<file path="src/rtl/lc3b_ir_pipe.sv">
// lc3b_ir_pipe: elastic IR buffer between fetch and decode.
// Holds DEPTH {instr, pc} entries and decodes the head entry.
//
// Ports:
//   clk, rst_n          clock, async active-low reset
//   flush               synchronous discard of all entries
//   in_valid/in_ready   fetch-side handshake
//   in_instr, in_pc     incoming instruction and its PC
//   out_valid/out_ready decode-side handshake
//   opcode, dest, src1, src2, ir_10_0
//                       head-word fields (bubble when empty)
//   out_pc              PC of the head entry (0 when empty)
//   count               number of occupied entries
module lc3b_ir_pipe #(
    parameter int unsigned INSTR_WIDTH = 16,
    parameter int unsigned PC_WIDTH    = 16,
    parameter int unsigned DEPTH       = 2,
    parameter logic [INSTR_WIDTH-1:0] BUBBLE_WORD = '0
) (
    input  logic                         clk,
    input  logic                         rst_n,
    input  logic                         flush,
    input  logic                         in_valid,
    output logic                         in_ready,
    input  logic [INSTR_WIDTH-1:0]       in_instr,
    input  logic [PC_WIDTH-1:0]          in_pc,
    output logic                         out_valid,
    input  logic                         out_ready,
    output logic [3:0]                   opcode,
    output logic [2:0]                   dest,
    output logic [2:0]                   src1,
    output logic [2:0]                   src2,
    output logic [10:0]                  ir_10_0,
    output logic [PC_WIDTH-1:0]          out_pc,
    output logic [$clog2(DEPTH+1)-1:0]   count
);

    localparam int unsigned CW = $clog2(DEPTH + 1);
    localparam int unsigned PW = (DEPTH > 1) ? $clog2(DEPTH) : 1;

    typedef struct packed {
        logic [INSTR_WIDTH-1:0] instr;
        logic [PC_WIDTH-1:0]    pc;
    } entry_t;

    entry_t         mem [DEPTH];
    logic [PW-1:0]  wp;
    logic [PW-1:0]  rp;
    logic           push;
    logic           pop;

    logic [INSTR_WIDTH-1:0] head_instr;
    logic [PC_WIDTH-1:0]    head_pc;

    // Pointers wrap explicitly so DEPTH need not be a power of 2.
    function automatic logic [PW-1:0] nxt(input logic [PW-1:0] p);
        if (p == PW'(DEPTH - 1)) begin
            return '0;
        end
        return p + 1'b1;
    endfunction

    // Handshake flags depend on state only; no path from out_ready.
    assign in_ready  = (count < CW'(DEPTH));
    assign out_valid = (count != '0);

    assign push = in_valid && in_ready && !flush;
    assign pop  = out_valid && out_ready && !flush;

    always_ff @(posedge clk or negedge rst_n) begin
        if (!rst_n) begin
            wp    <= '0;
            rp    <= '0;
            count <= '0;
            for (int i = 0; i < int'(DEPTH); i++) begin
                mem[i] <= '0;
            end
        end else if (flush) begin
            wp    <= '0;
            rp    <= '0;
            count <= '0;
        end else begin
            if (push) begin
                mem[wp] <= '{instr: in_instr, pc: in_pc};
                wp      <= nxt(wp);
            end
            if (pop) begin
                rp <= nxt(rp);
            end
            if (push && !pop) begin
                count <= count + 1'b1;
            end else if (pop && !push) begin
                count <= count - 1'b1;
            end
        end
    end

    // Empty buffer presents a NOP bubble with a zero PC.
    always_comb begin
        head_instr = BUBBLE_WORD;
        head_pc    = '0;
        if (out_valid) begin
            head_instr = mem[rp].instr;
            head_pc    = mem[rp].pc;
        end
    end

    assign opcode  = head_instr[15:12];
    assign dest    = head_instr[11:9];
    assign src1    = head_instr[8:6];
    assign src2    = head_instr[2:0];
    assign ir_10_0 = head_instr[10:0];
    assign out_pc  = head_pc;

endmodule

</file>
<file path="config.mk">
export PLATFORM = ihp-sg13g2
export DESIGN_NAME = lc3b_ir_pipe
export DESIGN_NICKNAME = d
export VERILOG_FILES = /design/src/rtl/lc3b_ir_pipe.sv
export SDC_FILE = /design/constraint.sdc
export NUM_CORES = 1
export LEC_CHECK = 0
export BUFFER_PORTS_ARGS = -buffer_cell sg13g2_buf_2
export CAP_MARGIN = 20
export CORE_MARGIN = 20
export CORE_UTILIZATION = 40
export DETAILED_ROUTE_END_ITERATION = 16
export PLACE_DENSITY = 0.66
export SYNTH_ARGS = -nofsm -noshare
export SYNTH_HDL_FRONTEND = slang
export SYNTH_SLANG_ARGS = --single-unit
</file>
<file path="constraint.sdc">
create_clock -name clk -period 1.8 [get_ports clk]
set_input_delay 0.36 -clock clk [delete_from_list [all_inputs] [get_ports clk]]
set_output_delay 0.36 -clock clk [all_outputs]
set_load 0.01 [all_outputs]
</file>
==> Implementation_results.wiki, run 1 <==
{| class="wikitable"
! Metric !! Value
|-
| Status || complete, but fails checks
|-
| Violations in the final reports || max-fanout violations
|-
| Final non-filler cell area || between 0.007 and 0.008 mm²
|-
| Clock-pin slew of the registers on the worst-case setup and hold paths || around 0.03 ns
|-
| Setup crit start kind || register
|-
| Total power || 4.40 mW
|-
| Die Width || between 150 and 200 µm
|-
| Net count after synthesis || 309
|-
| Period minus WS final || 1.62 ns
|-
| GRT overflow || 0
|-
| Highest-count cells in the layout ignoring fill and taps || sg13g2_buf_2, sg13g2_dfrbpq_1, sg13g2_mux2_1
|-
| Initial standard-cell utilization of the core || 41.1%
|-
| Residual DRC count || 0
|-
| First-pass GRT wire length || 16800 µm
|-
| Vias in the first global route || approximately 2.4k
|-
| Highest-delay cell along the critical path || sg13g2_dfrbpq_1
|-
| Total Negative Setup Slacks || 0 ns
|-
| Tightest hold margin || 0.207 ns
|-
| DP Wirelength || 8480 µm
|-
| Number of hold violations in the final report || 0
|-
| Count of boundary I/O pins || 81
|-
| Final weighted congestion of routability-driven global placement || ~0.51
|-
| Transition time at the pin with the least slew margin || 0.423 ns
|-
| Area added between synthesis and finish || 22.2%
|-
| Final worst clock skew || 0.00366 ns
|-
| Insertion delay to the later sink of the worst-skew pair || around 0.33 ns
|-
| Dominant cells by area after synthesis || sg13g2_dfrbpq_1, sg13g2_mux2_1, sg13g2_a21oi_1, sg13g2_nand2b_1, sg13g2_nand2_1
|-
| Iteration count of the initial detailed-routing pass || 4
|-
| Chip Height || 160 µm
|-
| Final Non-Filler Cells || just under 400
|-
| Worst setup timing slack at the placement stage || 0.399 ns
|-
| Post-Place Cells || 369
|-
| Fin crit share || 90.0%
|-
| Cell-by-cell trace of the critical path || buf_2, buf_1, nand2_1, a21oi_1, buf_2
|-
| Placement Rows || 31
|-
| Worst Path Max Fanout || 8
|-
| End-of-flow core utilization || 50.3%
|-
| Routed wirelength normalized by instance count || 27.4 µm
|-
| Initial antenna violation count || 0
|-
| Share of final-layout standard cells stronger than drive strength 1 || 27.6%
|-
| Largest net degree at the start of global routing || 17
|-
| CTS sink count || 68
|-
| Cell count after synthesis || ~270
|-
| Seq cells post-synth || 68
|-
| Netlist area before placement || 0.00578 mm²
|-
| Required time at the endpoint of the critical path || 1.44 ns
|-
| Vias || 2244
|-
| TritonCTS buffer count || 17
|-
| Post-detailed-placement cell area || between 0.006 and 0.007 mm²
|-
| Reg2reg path depth || 4
|-
| N_taps || 0
|-
| Gr usage total || 5.92%
|-
| Final Max Slew Viols || 0
|-
| CP Data Arrival Time || 1.26 ns
|-
| Yosys cell types || 16
|-
| Wire length after detailed routing || roughly 11000 µm
|-
| Worst IR drop on VDD || 0.0110 V
|-
| Sort of element at the end of the critical path || output pin
|-
| Die Area || 0.0257 mm²
|-
| H-Tree Depth || 4
|-
| Worst slew margin relative to its limit || 83.1%
|-
| Leakage dissipation || ~500 nW
|-
| Max capacitance violation total || 0
|-
| Count of buffers from port buffering || 80
|-
| Maximum clock rate || roughly 0.62 GHz
|-
| Area leader, netlist || sg13g2_dfrbpq_1
|-
| Vias per Instance || roughly 5.6
|-
| Number of cells on the worst hold path || 2
|-
| Post-synthesis area per instance || 21.3 µm²
|-
| CTS tree || done
|-
| Crit path top cell by count || sg13g2_buf_2
|-
| Setup repair after global routing missed its margin || false
|-
| Most common cell after layout, fill and taps aside || sg13g2_buf_2
|-
| DRT iter0 DRCs || between 70 and 80
|-
| Top cell type's share of synthesized area || 57.6%
|-
| Antenna violation net count after detailed routing || 0
|-
| Part of the Yosys area used for sequential elements || between 50% and 60%
|-
| Clock buffer depth || 2
|-
| Worst setup slack after layout || 0.181 ns
|-
| Number of max-fanout violations in the final report || 1
|-
| Number of endpoints failing setup at the final stage || 0
|-
| Power per cell area || 622 mW/mm²
|-
| Delay of the slowest cell on the worst path || 0.27 ns
|-
| Class of the most critical hold timing path || in2reg
|-
| Path type of the worst setup path || reg2out
|-
| Total number of yosys warnings || 1
|-
| Core area || 0.0141 mm²
|-
| Root buffer cell || sg13g2_buf_4
|-
| Nets || 425
|-
| Antenna Diode Count || 0
|}
## what timing repair did
action                                  CTS  global route
setup buffers                             0             0
gates resized for setup                   0             3
hold buffers                              0             0
endpoints found under the setup margin    0             8
## synthesized netlist by cell type
cell type	count
sg13g2_dfrbpq_1	68
sg13g2_mux2_1	65
sg13g2_a21oi_1	33
sg13g2_nand2b_1	33
sg13g2_nand2_1	32
sg13g2_buf_1	18
sg13g2_buf_8	6
sg13g2_nor2_1	4
sg13g2_inv_1	3
sg13g2_nor2b_1	2
sg13g2_nor3_2	2
sg13g2_o21ai_1	2
sg13g2_a22oi_1	1
sg13g2_nand2b_2	1
sg13g2_xnor2_1	1
sg13g2_xor2_1	1
## report_power, final
| group | total, mW | internal (mW) | switching [mW] |
|---|---|---|---|
| registers | 2.69 | 2.55 | 0.136 |
| clock network | 1.11 | 0.688 | 0.424 |
| logic | 0.596 | 0.359 | 0.237 |
| total | 4.40 | 3.60 | 0.797 |
## area by class of cell
class,count,area (µm²)
Clock buffer,17,392
Clock inverter,12,65.3
Fill cell,764,6990
Inverter,3,16.3
Multi-Input combinational cell,177,2170
Sequential cell,68,3330
Timing Repair Buffer,121,1100
## cell families (layout without fill, tap and decap cells)
group                     count (synthesis)  after routing  share of synthesized area, %
AOI/OAI and AO/OA                        36             36                          5.68
xor gates and xnor gates                  2              2                         0.502
buffers and inverters                    27            153                          4.99
DFF                                      68             68                          57.6
muxes                                    65             65                          20.4
and+or+nand+nor                          74             74                          10.8
## routing by layer
layer | GRT usage, % | up-vias | part of all wire [%] | wire length [µm]
Metal5 | 0 | - | 0 | 0
Metal4 | 0 | 0 | 1.3 | 139
Metal3 | 9.20 | 21 | 43 | 4690
Metal2 | 15.2 | 1016 | 56 | 6070
Metal1 | - | 1207 | - | -
## worst max-delay path, delay by kind of cell, from the launching register on
kind                   cells  cell delay [ns]
buffers and inverters      3             0.46
DFF                        1             0.27
and+or+nand+nor            1             0.07
AOI/OAI and AO/OA          1             0.12
## flip-flops by register name, indices dropped and copies added (netlist names)
register  flops
rp            1
mem          64
wp            1
count         2
## worst paths after layout
kind | slack, ns | from | end
max in group asynchronous | 1.04 | rst_n | mem[0]$_DFFE_PN0P_
max | 0.18 | rp$_DFFE_PN0P_ | ir_10_0[1]
min in group asynchronous | 0.40 | rst_n | mem[46]$_DFFE_PN0P_
max reg2reg | 0.53 | count[1]$_DFFE_PN0P_ | mem[18]$_DFFE_PN0P_
min reg2reg | 0.32 | mem[27]$_DFFE_PN0P_ | mem[27]$_DFFE_PN0P_
min | 0.21 | flush | wp$_DFFE_PN0P_
Note: power is estimated with default switching activity, not from simulation.
==> inputs of run 2 (changes only) <==
Settings changed: ABC_AREA set to 1, CORE_UTILIZATION 40 to 41, PLACE_DENSITY 0.66 to 0.67, SKIP_LAST_GASP set to 1.
==> run 2 against run 1 <==
  * Global-route usage rose by 0.19 points
  * The run still ends with max-fanout violations unresolved
  * Critical path type unchanged
  * Flip-flop and latch count did not move
  * Power fell by 2.3%
  * Critical endpoint is now ir_10_0[2]
  * Final cell count rose by 28%
  * Combinational power fell by 4.0%
==> Implementation_results.wiki, run 2 <==
{| class="wikitable"
! Metric !! Value
|-
| TritonCTS buffer count || 17
|-
| Max reg flops || 64
|-
| Number of max-fanout violations in the final report || 1
|-
| Antenna Diode Count || 0
|-
| Sort of element at the end of the critical path || output pin
|-
| Tightest hold margin || 0.165 ns
|-
| Area leader, netlist || sg13g2_dfrbpq_1
|-
| Commonest register cell after synthesis || sg13g2_dfrbpq_1
|-
| Comb pwr share || 13.3%
|-
| Setup crit start kind || register
|-
| Residual DRC count || 0
|-
| Total power || 4.29 mW
|-
| Most common cell after layout, fill and taps aside || sg13g2_o21ai_1
|-
| Regs by FF count || mem x64, count x2
|-
| Wire length after detailed routing || 11200 µm
|-
| Path type of the worst setup path || reg2out
|-
| Final weighted congestion of routability-driven global placement || 0.564
|-
| Post-synthesis area per instance || 15.2 µm²
|-
| Final Max Slew Viols || 0
|-
| Setup repair after global routing missed its margin || false
|-
| Total Negative Setup Slacks || 0 ns
|-
| Insertion delay to the later sink of the worst-skew pair || 0.33 ns
|-
| Filler cell count || 837
|-
| Power per cell area || 606 mW/mm²
|-
| Most frequent cell after synthesis || sg13g2_o21ai_1
|-
| Core area || 0.0134 mm²
|-
| End-of-flow core utilization || 52.7%
|-
| Gr usage total || 6.11%
|-
| Count of boundary I/O pins || 81
|-
| Setup bufs post-CTS || 0
|-
| Highest-count cells in the layout ignoring fill and taps || sg13g2_o21ai_1, sg13g2_buf_2, sg13g2_inv_1
|-
| Root buffer cell || sg13g2_buf_4
|-
| GRT overflow || 0
|-
| Violations in the final reports || max-fanout violations
|-
| N_taps || 0
|-
| Worst Path Max Fanout || 8
|-
| Antenna violation net count after detailed routing || 0
|-
| Transition time at the pin with the least slew margin || 0.239 ns
|-
| Max capacitance violation total || 0
|-
| Clock buffer depth || 2
|-
| Worst setup timing slack at the placement stage || 0.422 ns
|-
| Largest net degree at the start of global routing || 17
|-
| DRT iter0 DRCs || 110
|-
| Top cell type's share of synthesized area || 57.4%
|-
| Die Area || 0.0253 mm²
|-
| Fin crit share || slightly above 90%
|-
| Cell count after synthesis || 381
|-
| Seq cells post-synth || 68
|-
| Seq pwr share || 60.8%
|-
| Placement Rows || 30
|-
| CP Data Arrival Time || 1.32 ns
|-
| CTS sink count || 68
|-
| Post-Place Cells || 479
|-
| Period minus WS final || 1.68 ns
|-
| First-pass GRT wire length || 17600 µm
|-
| DP Wirelength || about 8900 µm
|-
| Chip Height || 159 µm
|-
| Iteration count of the initial detailed-routing pass || 4
|-
| Share of total power consumed by net switching || 20.4%
|-
| Number of hold violations in the final report || 0
|-
| Worst IR drop on VDD || 0.00512 V
|-
| Dominant cells by area after synthesis || sg13g2_dfrbpq_1, sg13g2_o21ai_1, sg13g2_nand2_1, sg13g2_inv_1, sg13g2_a21oi_1
|-
| Die Width || 159 µm
|-
| P_int || 3.42 mW
|-
| Yosys cell types || 17
|-
| Hold buffer count at cts || 0
|-
| Total number of yosys warnings || 1
|-
| Required time at the endpoint of the critical path || roughly 1.4 ns
|-
| Worst slew margin relative to its limit || 90.5%
|-
| Number of gates resized after cts || 0
|-
| Class of the most critical hold timing path || in2reg
|-
| Share of final-layout standard cells stronger than drive strength 1 || 22.0%
|-
| Worst setup slack after layout || roughly 0.12 ns
|-
| Net count after synthesis || approximately 420
|-
| Largest reg by FF count || mem
|-
| Vias in the first global route || around 2.9k
|-
| Nets || between 500 and 600
|-
| Clock network fraction of total power || about a quarter
|-
| Final worst clock skew || ~0.0038 ns
|-
| Post-detailed-placement cell area || 0.00661 mm²
|-
| Initial standard-cell utilization of the core || 43.2%
|-
| Status || complete, but fails checks
|-
| Number of endpoints failing setup at the final stage || 0
|-
| H-Tree Depth || 4
|-
| Net Sw Power || 874 µW
|-
| Final non-filler cell area || 0.00708 mm²
|-
| Ranking of synthesized cells by instance count || sg13g2_o21ai_1, sg13g2_nand2_1, sg13g2_dfrbpq_1
|-
| Vias per Instance || ~5.4
|-
| Vias || 2720
|-
| Clock-pin slew of the registers on the worst-case setup and hold paths || roughly 0.030 ns
|-
| Area added between synthesis and finish || 22.0%
|-
| Part of the Yosys area used for sequential elements || a little under three fifths
|-
| Count of buffers from port buffering || 80
|-
| Maximum clock rate || 0.597 GHz
|-
| Routed wirelength normalized by instance count || 22.1 µm
|-
| Initial antenna violation count || 0
|-
| CTS tree || done
|-
| Final Non-Filler Cells || 508
|-
| Netlist area before placement || slightly below 0.006 mm²
|-
| Leakage dissipation || roughly 420 nW
|}
[run 2: layout make-up]
type | count | area (µm²) | share of cell area, %
clock inverter | 12 | 65.3 | 0.922
sequential | 68 | 3330 | 47.0
multi-input combinational | 212 | 1810 | 25.5
clock buffer | 17 | 392 | 5.53
timing repair buffer | 130 | 1110 | 15.6
inverter | 69 | 381 | 5.38
[run 2: routing by layer]
metal | GRT usage, % | vias up | wire [µm]
Metal1 | - | 1503 | -
Metal2 | 14.7 | 1203 | 5970
Metal3 | 10.2 | 14 | 5190
Metal4 | 0 | 0 | 57
Metal5 | 0 | - | 0
[run 2: path summary, 6_finish.rpt]
kind | startpoint | to | slack, ns | cells past startpoint
worst min-delay path | flush | count[1]$_DFFE_PN0P_ | 0.17 | 2
min in group asynchronous | rst_n | mem[54]$_DFFE_PN0P_ | 0.26 | 1
worst max register to register | count[1]$_DFFE_PN0P_ | mem[61]$_DFFE_PN0P_ | 0.66 | 7
max in group asynchronous | rst_n | mem[38]$_DFFE_PN0P_ | 1.07 | 3
worst max-delay path | rp$_DFFE_PN0P_ | ir_10_0[2] | 0.12 | 6
worst min register to register | mem[37]$_DFFE_PN0P_ | mem[37]$_DFFE_PN0P_ | 0.29 | 2
[run 2: kinds of logic after synthesis]
logic type / count (synthesis) / synth area share (%)
compound gates: 132 / 20.7
flops: 68 / 57.4
simple gates: 80 / 10.3
buf+inv: 101 / 11.6
[run 2: critical path: stages, from the launching register on]
cell and delay, ns:
sg13g2_dfrbpq_1 0.17, sg13g2_inv_1 0.13, sg13g2_buf_2 0.17, sg13g2_buf_1 0.17, sg13g2_o21ai_1 0.10, sg13g2_a21oi_1 0.13, sg13g2_buf_2 0.12
[run 2: power groups by stage]
stage | sequential [mW] | combinational, mW | clock [mW]
final | 2.61 | 0.572 | 1.11
after global routing | 2.63 | 0.660 | 1.19
after CTS | 2.61 | 0.580 | 1.13
after detailed placement | 2.63 | 0.577 | 0
after global placement | 2.62 | 0.558 | 0
after floorplan | 2.60 | 0.357 | 0
==> inputs of run 3 (changes only) <==
Settings changed: BUFFER_PORTS_ARGS -buffer_cell sg13g2_buf_2 to unset, DONT_BUFFER_PORTS set to 1, PLACE_DENSITY 0.67 to 0.61.
==> run 3 against run 2 <==
  * The flow still finishes with violations (max-fanout violations)
  * Clock-buffer cell count unchanged
  * Core utilization down 5.9 points
  * Routed wire length shrank 6.8%
  * Register-to-register slack got worse by 0.04 ns
  * Setup slack better by 0.083 ns
  * Critical endpoint is now ir_10_0[7]
  * Worst hold slack lost 0.078 ns
  * First-iteration DRC count fell by 8.2%
  * Flip-flop and latch count did not move
  * Combinational power shrank 21%
  * Sequential share of layout area up 5.9 points
  * Non-clock buffer count fell by 90
==> Implementation_results.wiki, run 3 (same netlist as run 2, synthesis figures left out) <==
{| class="wikitable"
! Metric !! Value
|-
| Status || complete, but fails checks
|-
| Violations in the final reports || max-fanout violations
|-
| Root buffer cell || sg13g2_buf_4
|-
| Most common cell after layout, fill and taps aside || sg13g2_o21ai_1
|-
| TritonCTS buffer count || 17
|-
| Die Width || between 150 and 200 µm
|-
| Post-Place Cells || slightly below 400
|-
| Nets || ~450
|-
| Number of hold violations in the final report || 0
|-
| Die Area || around 0.025 mm²
|-
| Leakage dissipation || 473 nW
|-
| Start point of the worst min-delay path || flush
|-
| Area of combinational cells with multiple inputs || 0.00182 mm²
|-
| DRT iter0 DRCs || a little over 100
|-
| Required time at the endpoint of the critical path || 1.44 ns
|-
| Max capacitance violation total || 0
|-
| Largest net degree at the start of global routing || 69
|-
| Delay of the slowest cell on the worst path || 0.26 ns
|-
| Chip Height || 159 µm
|-
| Final Non-Filler Cells || 418
|-
| Clock buffer depth || 2
|-
| Highest-count cells in the layout ignoring fill and taps || sg13g2_o21ai_1, sg13g2_inv_1, sg13g2_nand2_1
|-
| Share of final-layout standard cells stronger than drive strength 1 || a little under 7%
|-
| First-pass GRT wire length || 16400 µm
|-
| Largest reg by FF count || mem
|-
| N_taps || 0
|-
| Clock-pin slew of the registers on the worst-case setup and hold paths || 0.03 ns
|-
| Critical path launch point || count[0]$_DFFE_PN0P_
|-
| Worst Path Max Fanout || 8
|-
| Transition time at the pin with the least slew margin || approximately 0.22 ns
|-
| Worst setup slack after layout || slightly above 0.2 ns
|-
| CP Data Arrival Time || between 1 and 1.5 ns
|-
| Insertion delay to the later sink of the worst-skew pair || between 0.3 and 0.4 ns
|-
| Worst slew margin relative to its limit || 91.3%
|-
| Worst IR drop on VDD || between 0.005 and 0.006 V
|-
| Setup repair after global routing missed its margin || false
|-
| Initial antenna violation count || 0
|-
| Routed wirelength normalized by instance count || 25.0 µm
|-
| Final Max Slew Viols || 0
|-
| Placement Rows || 30
|-
| Area taken by flip-flops and latches || roughly 0.0033 mm²
|-
| Cell class contributing the biggest share of worst-path delay || compound AO/OA/AOI/OAI gates
|-
| Antenna Diode Count || 0
|-
| Core area || 0.0134 mm²
|-
| CTS sink count || 68
|-
| Initial standard-cell utilization of the core || 43.2%
|-
| Number of max-fanout violations in the final report || 1
|-
| Number of endpoints failing setup at the final stage || 0
|-
| Highest-delay cell along the critical path || sg13g2_dfrbpq_1
|-
| Vias per Instance || 5.92
|-
| Final worst clock skew || 0.00391 ns
|-
| Iteration count of the initial detailed-routing pass || 4
|-
| DP Wirelength || just under 8000 µm
|-
| Count of boundary I/O pins || 81
|-
| H-Tree Depth || 4
|-
| Power per cell area || 664 mW/mm²
|-
| Gr usage total || 5.81%
|-
| Area added between synthesis and finish || 8.38%
|-
| Antenna violation net count after detailed routing || 0
|-
| Count of buffers from port buffering || 0
|-
| Class of the most critical hold timing path || in2reg
|-
| Vias in the first global route || 2599
|-
| CTS tree || done
|-
| Worst setup timing slack at the placement stage || 0.387 ns
|-
| Total Negative Setup Slacks || 0 ns
|-
| Fin crit share || 88.5%
|-
| Period minus WS final || between 1.5 and 2 ns
|-
| Setup crit start kind || register
|-
| GRT overflow || 0
|-
| Regs by FF count || mem x64, count x2
|-
| Cell-by-cell trace of the critical path || inv_1, nand2_2, buf_2, o21ai_1, a21oi_1
|-
| Critical path buffer and inverter count || 2
|-
| Residual DRC count || 0
|-
| Vias || 2473
|-
| Maximum clock rate || 0.628 GHz
|-
| Wire length after detailed routing || 10500 µm
|-
| Filler cell count || around 830
|-
| Startpoint of the worst-slack reg-to-reg timing path || count[1]$_DFFE_PN0P_
|-
| Max reg flops || 64
|-
| Final weighted congestion of routability-driven global placement || 0.540
|-
| Sort of element at the end of the critical path || output pin
|-
| Path type of the worst setup path || reg2out
|}
run 3: changes by cell type in the layout (fill, tap and decap cells not counted), sizes merged:
cell	previous run	this run
buf	147	57
run 3: routing by layer:
layer,GRT usage (%),vias to the layer above,wire length [µm]
Metal1,-,1324,-
Metal2,14.0,1124,5460
Metal3,9.69,23,4920
Metal4,0.0178,2,74
Metal5,0,-,10
run 3: through the flow:
stage | hold WS (ns) | power, mW | instance area [µm²] | util [%]
detailed placement | 0.282 | 3.08 | 5820 | 43.3
finish | 0.0874 | 4.18 | 6290 | 46.8
floorplan | 0.267 | 2.95 | 5800 | -
global route | 0.0439 | 4.37 | 6290 | 46.8
CTS | 0.0745 | 4.21 | 6270 | 46.7
global placement | 0.277 | 3.06 | 5820 | 43.3
run 3: final cells by class:
| class | instances | share of cell area, % |
|---|---|---|
| Clock buffer | 17 | 6.23 |
| Clock inverter | 12 | 1.04 |
| Inverter | 69 | 6.06 |
| Multi-Input combinational cell | 212 | 28.9 |
| Sequential cell | 68 | 53.0 |
| Timing Repair Buffer | 40 | 4.85 |
run 3: power breakdown:
group,internal (mW),switching [mW]
Sequential,2.49,0.114
Combinational,0.158,0.292
Clock,0.689,0.431
Total,3.34,0.837
run 3: final timing paths:
kind	endpoint	slack [ns]	cells past startpoint
max in group asynchronous	wp$_DFFE_PN0P_	1.62	0
max	ir_10_0[7]	0.21	5
max reg2reg	mem[54]$_DFFE_PN0P_	0.62	8
min in group asynchronous	mem[19]$_DFFE_PN0P_	0.13	0
min reg2reg	mem[39]$_DFFE_PN0P_	0.29	2
min	count[1]$_DFFE_PN0P_	0.09	1
run 3: repair_timing:
| item | 4_1_cts | 5_1_grt |
|---|---|---|
| setup endpoints to repair | 0 | 18 |
| setup buffers | 0 | 0 |
| hold buffers | 0 | 0 |
| resized for setup | 0 | 5 |
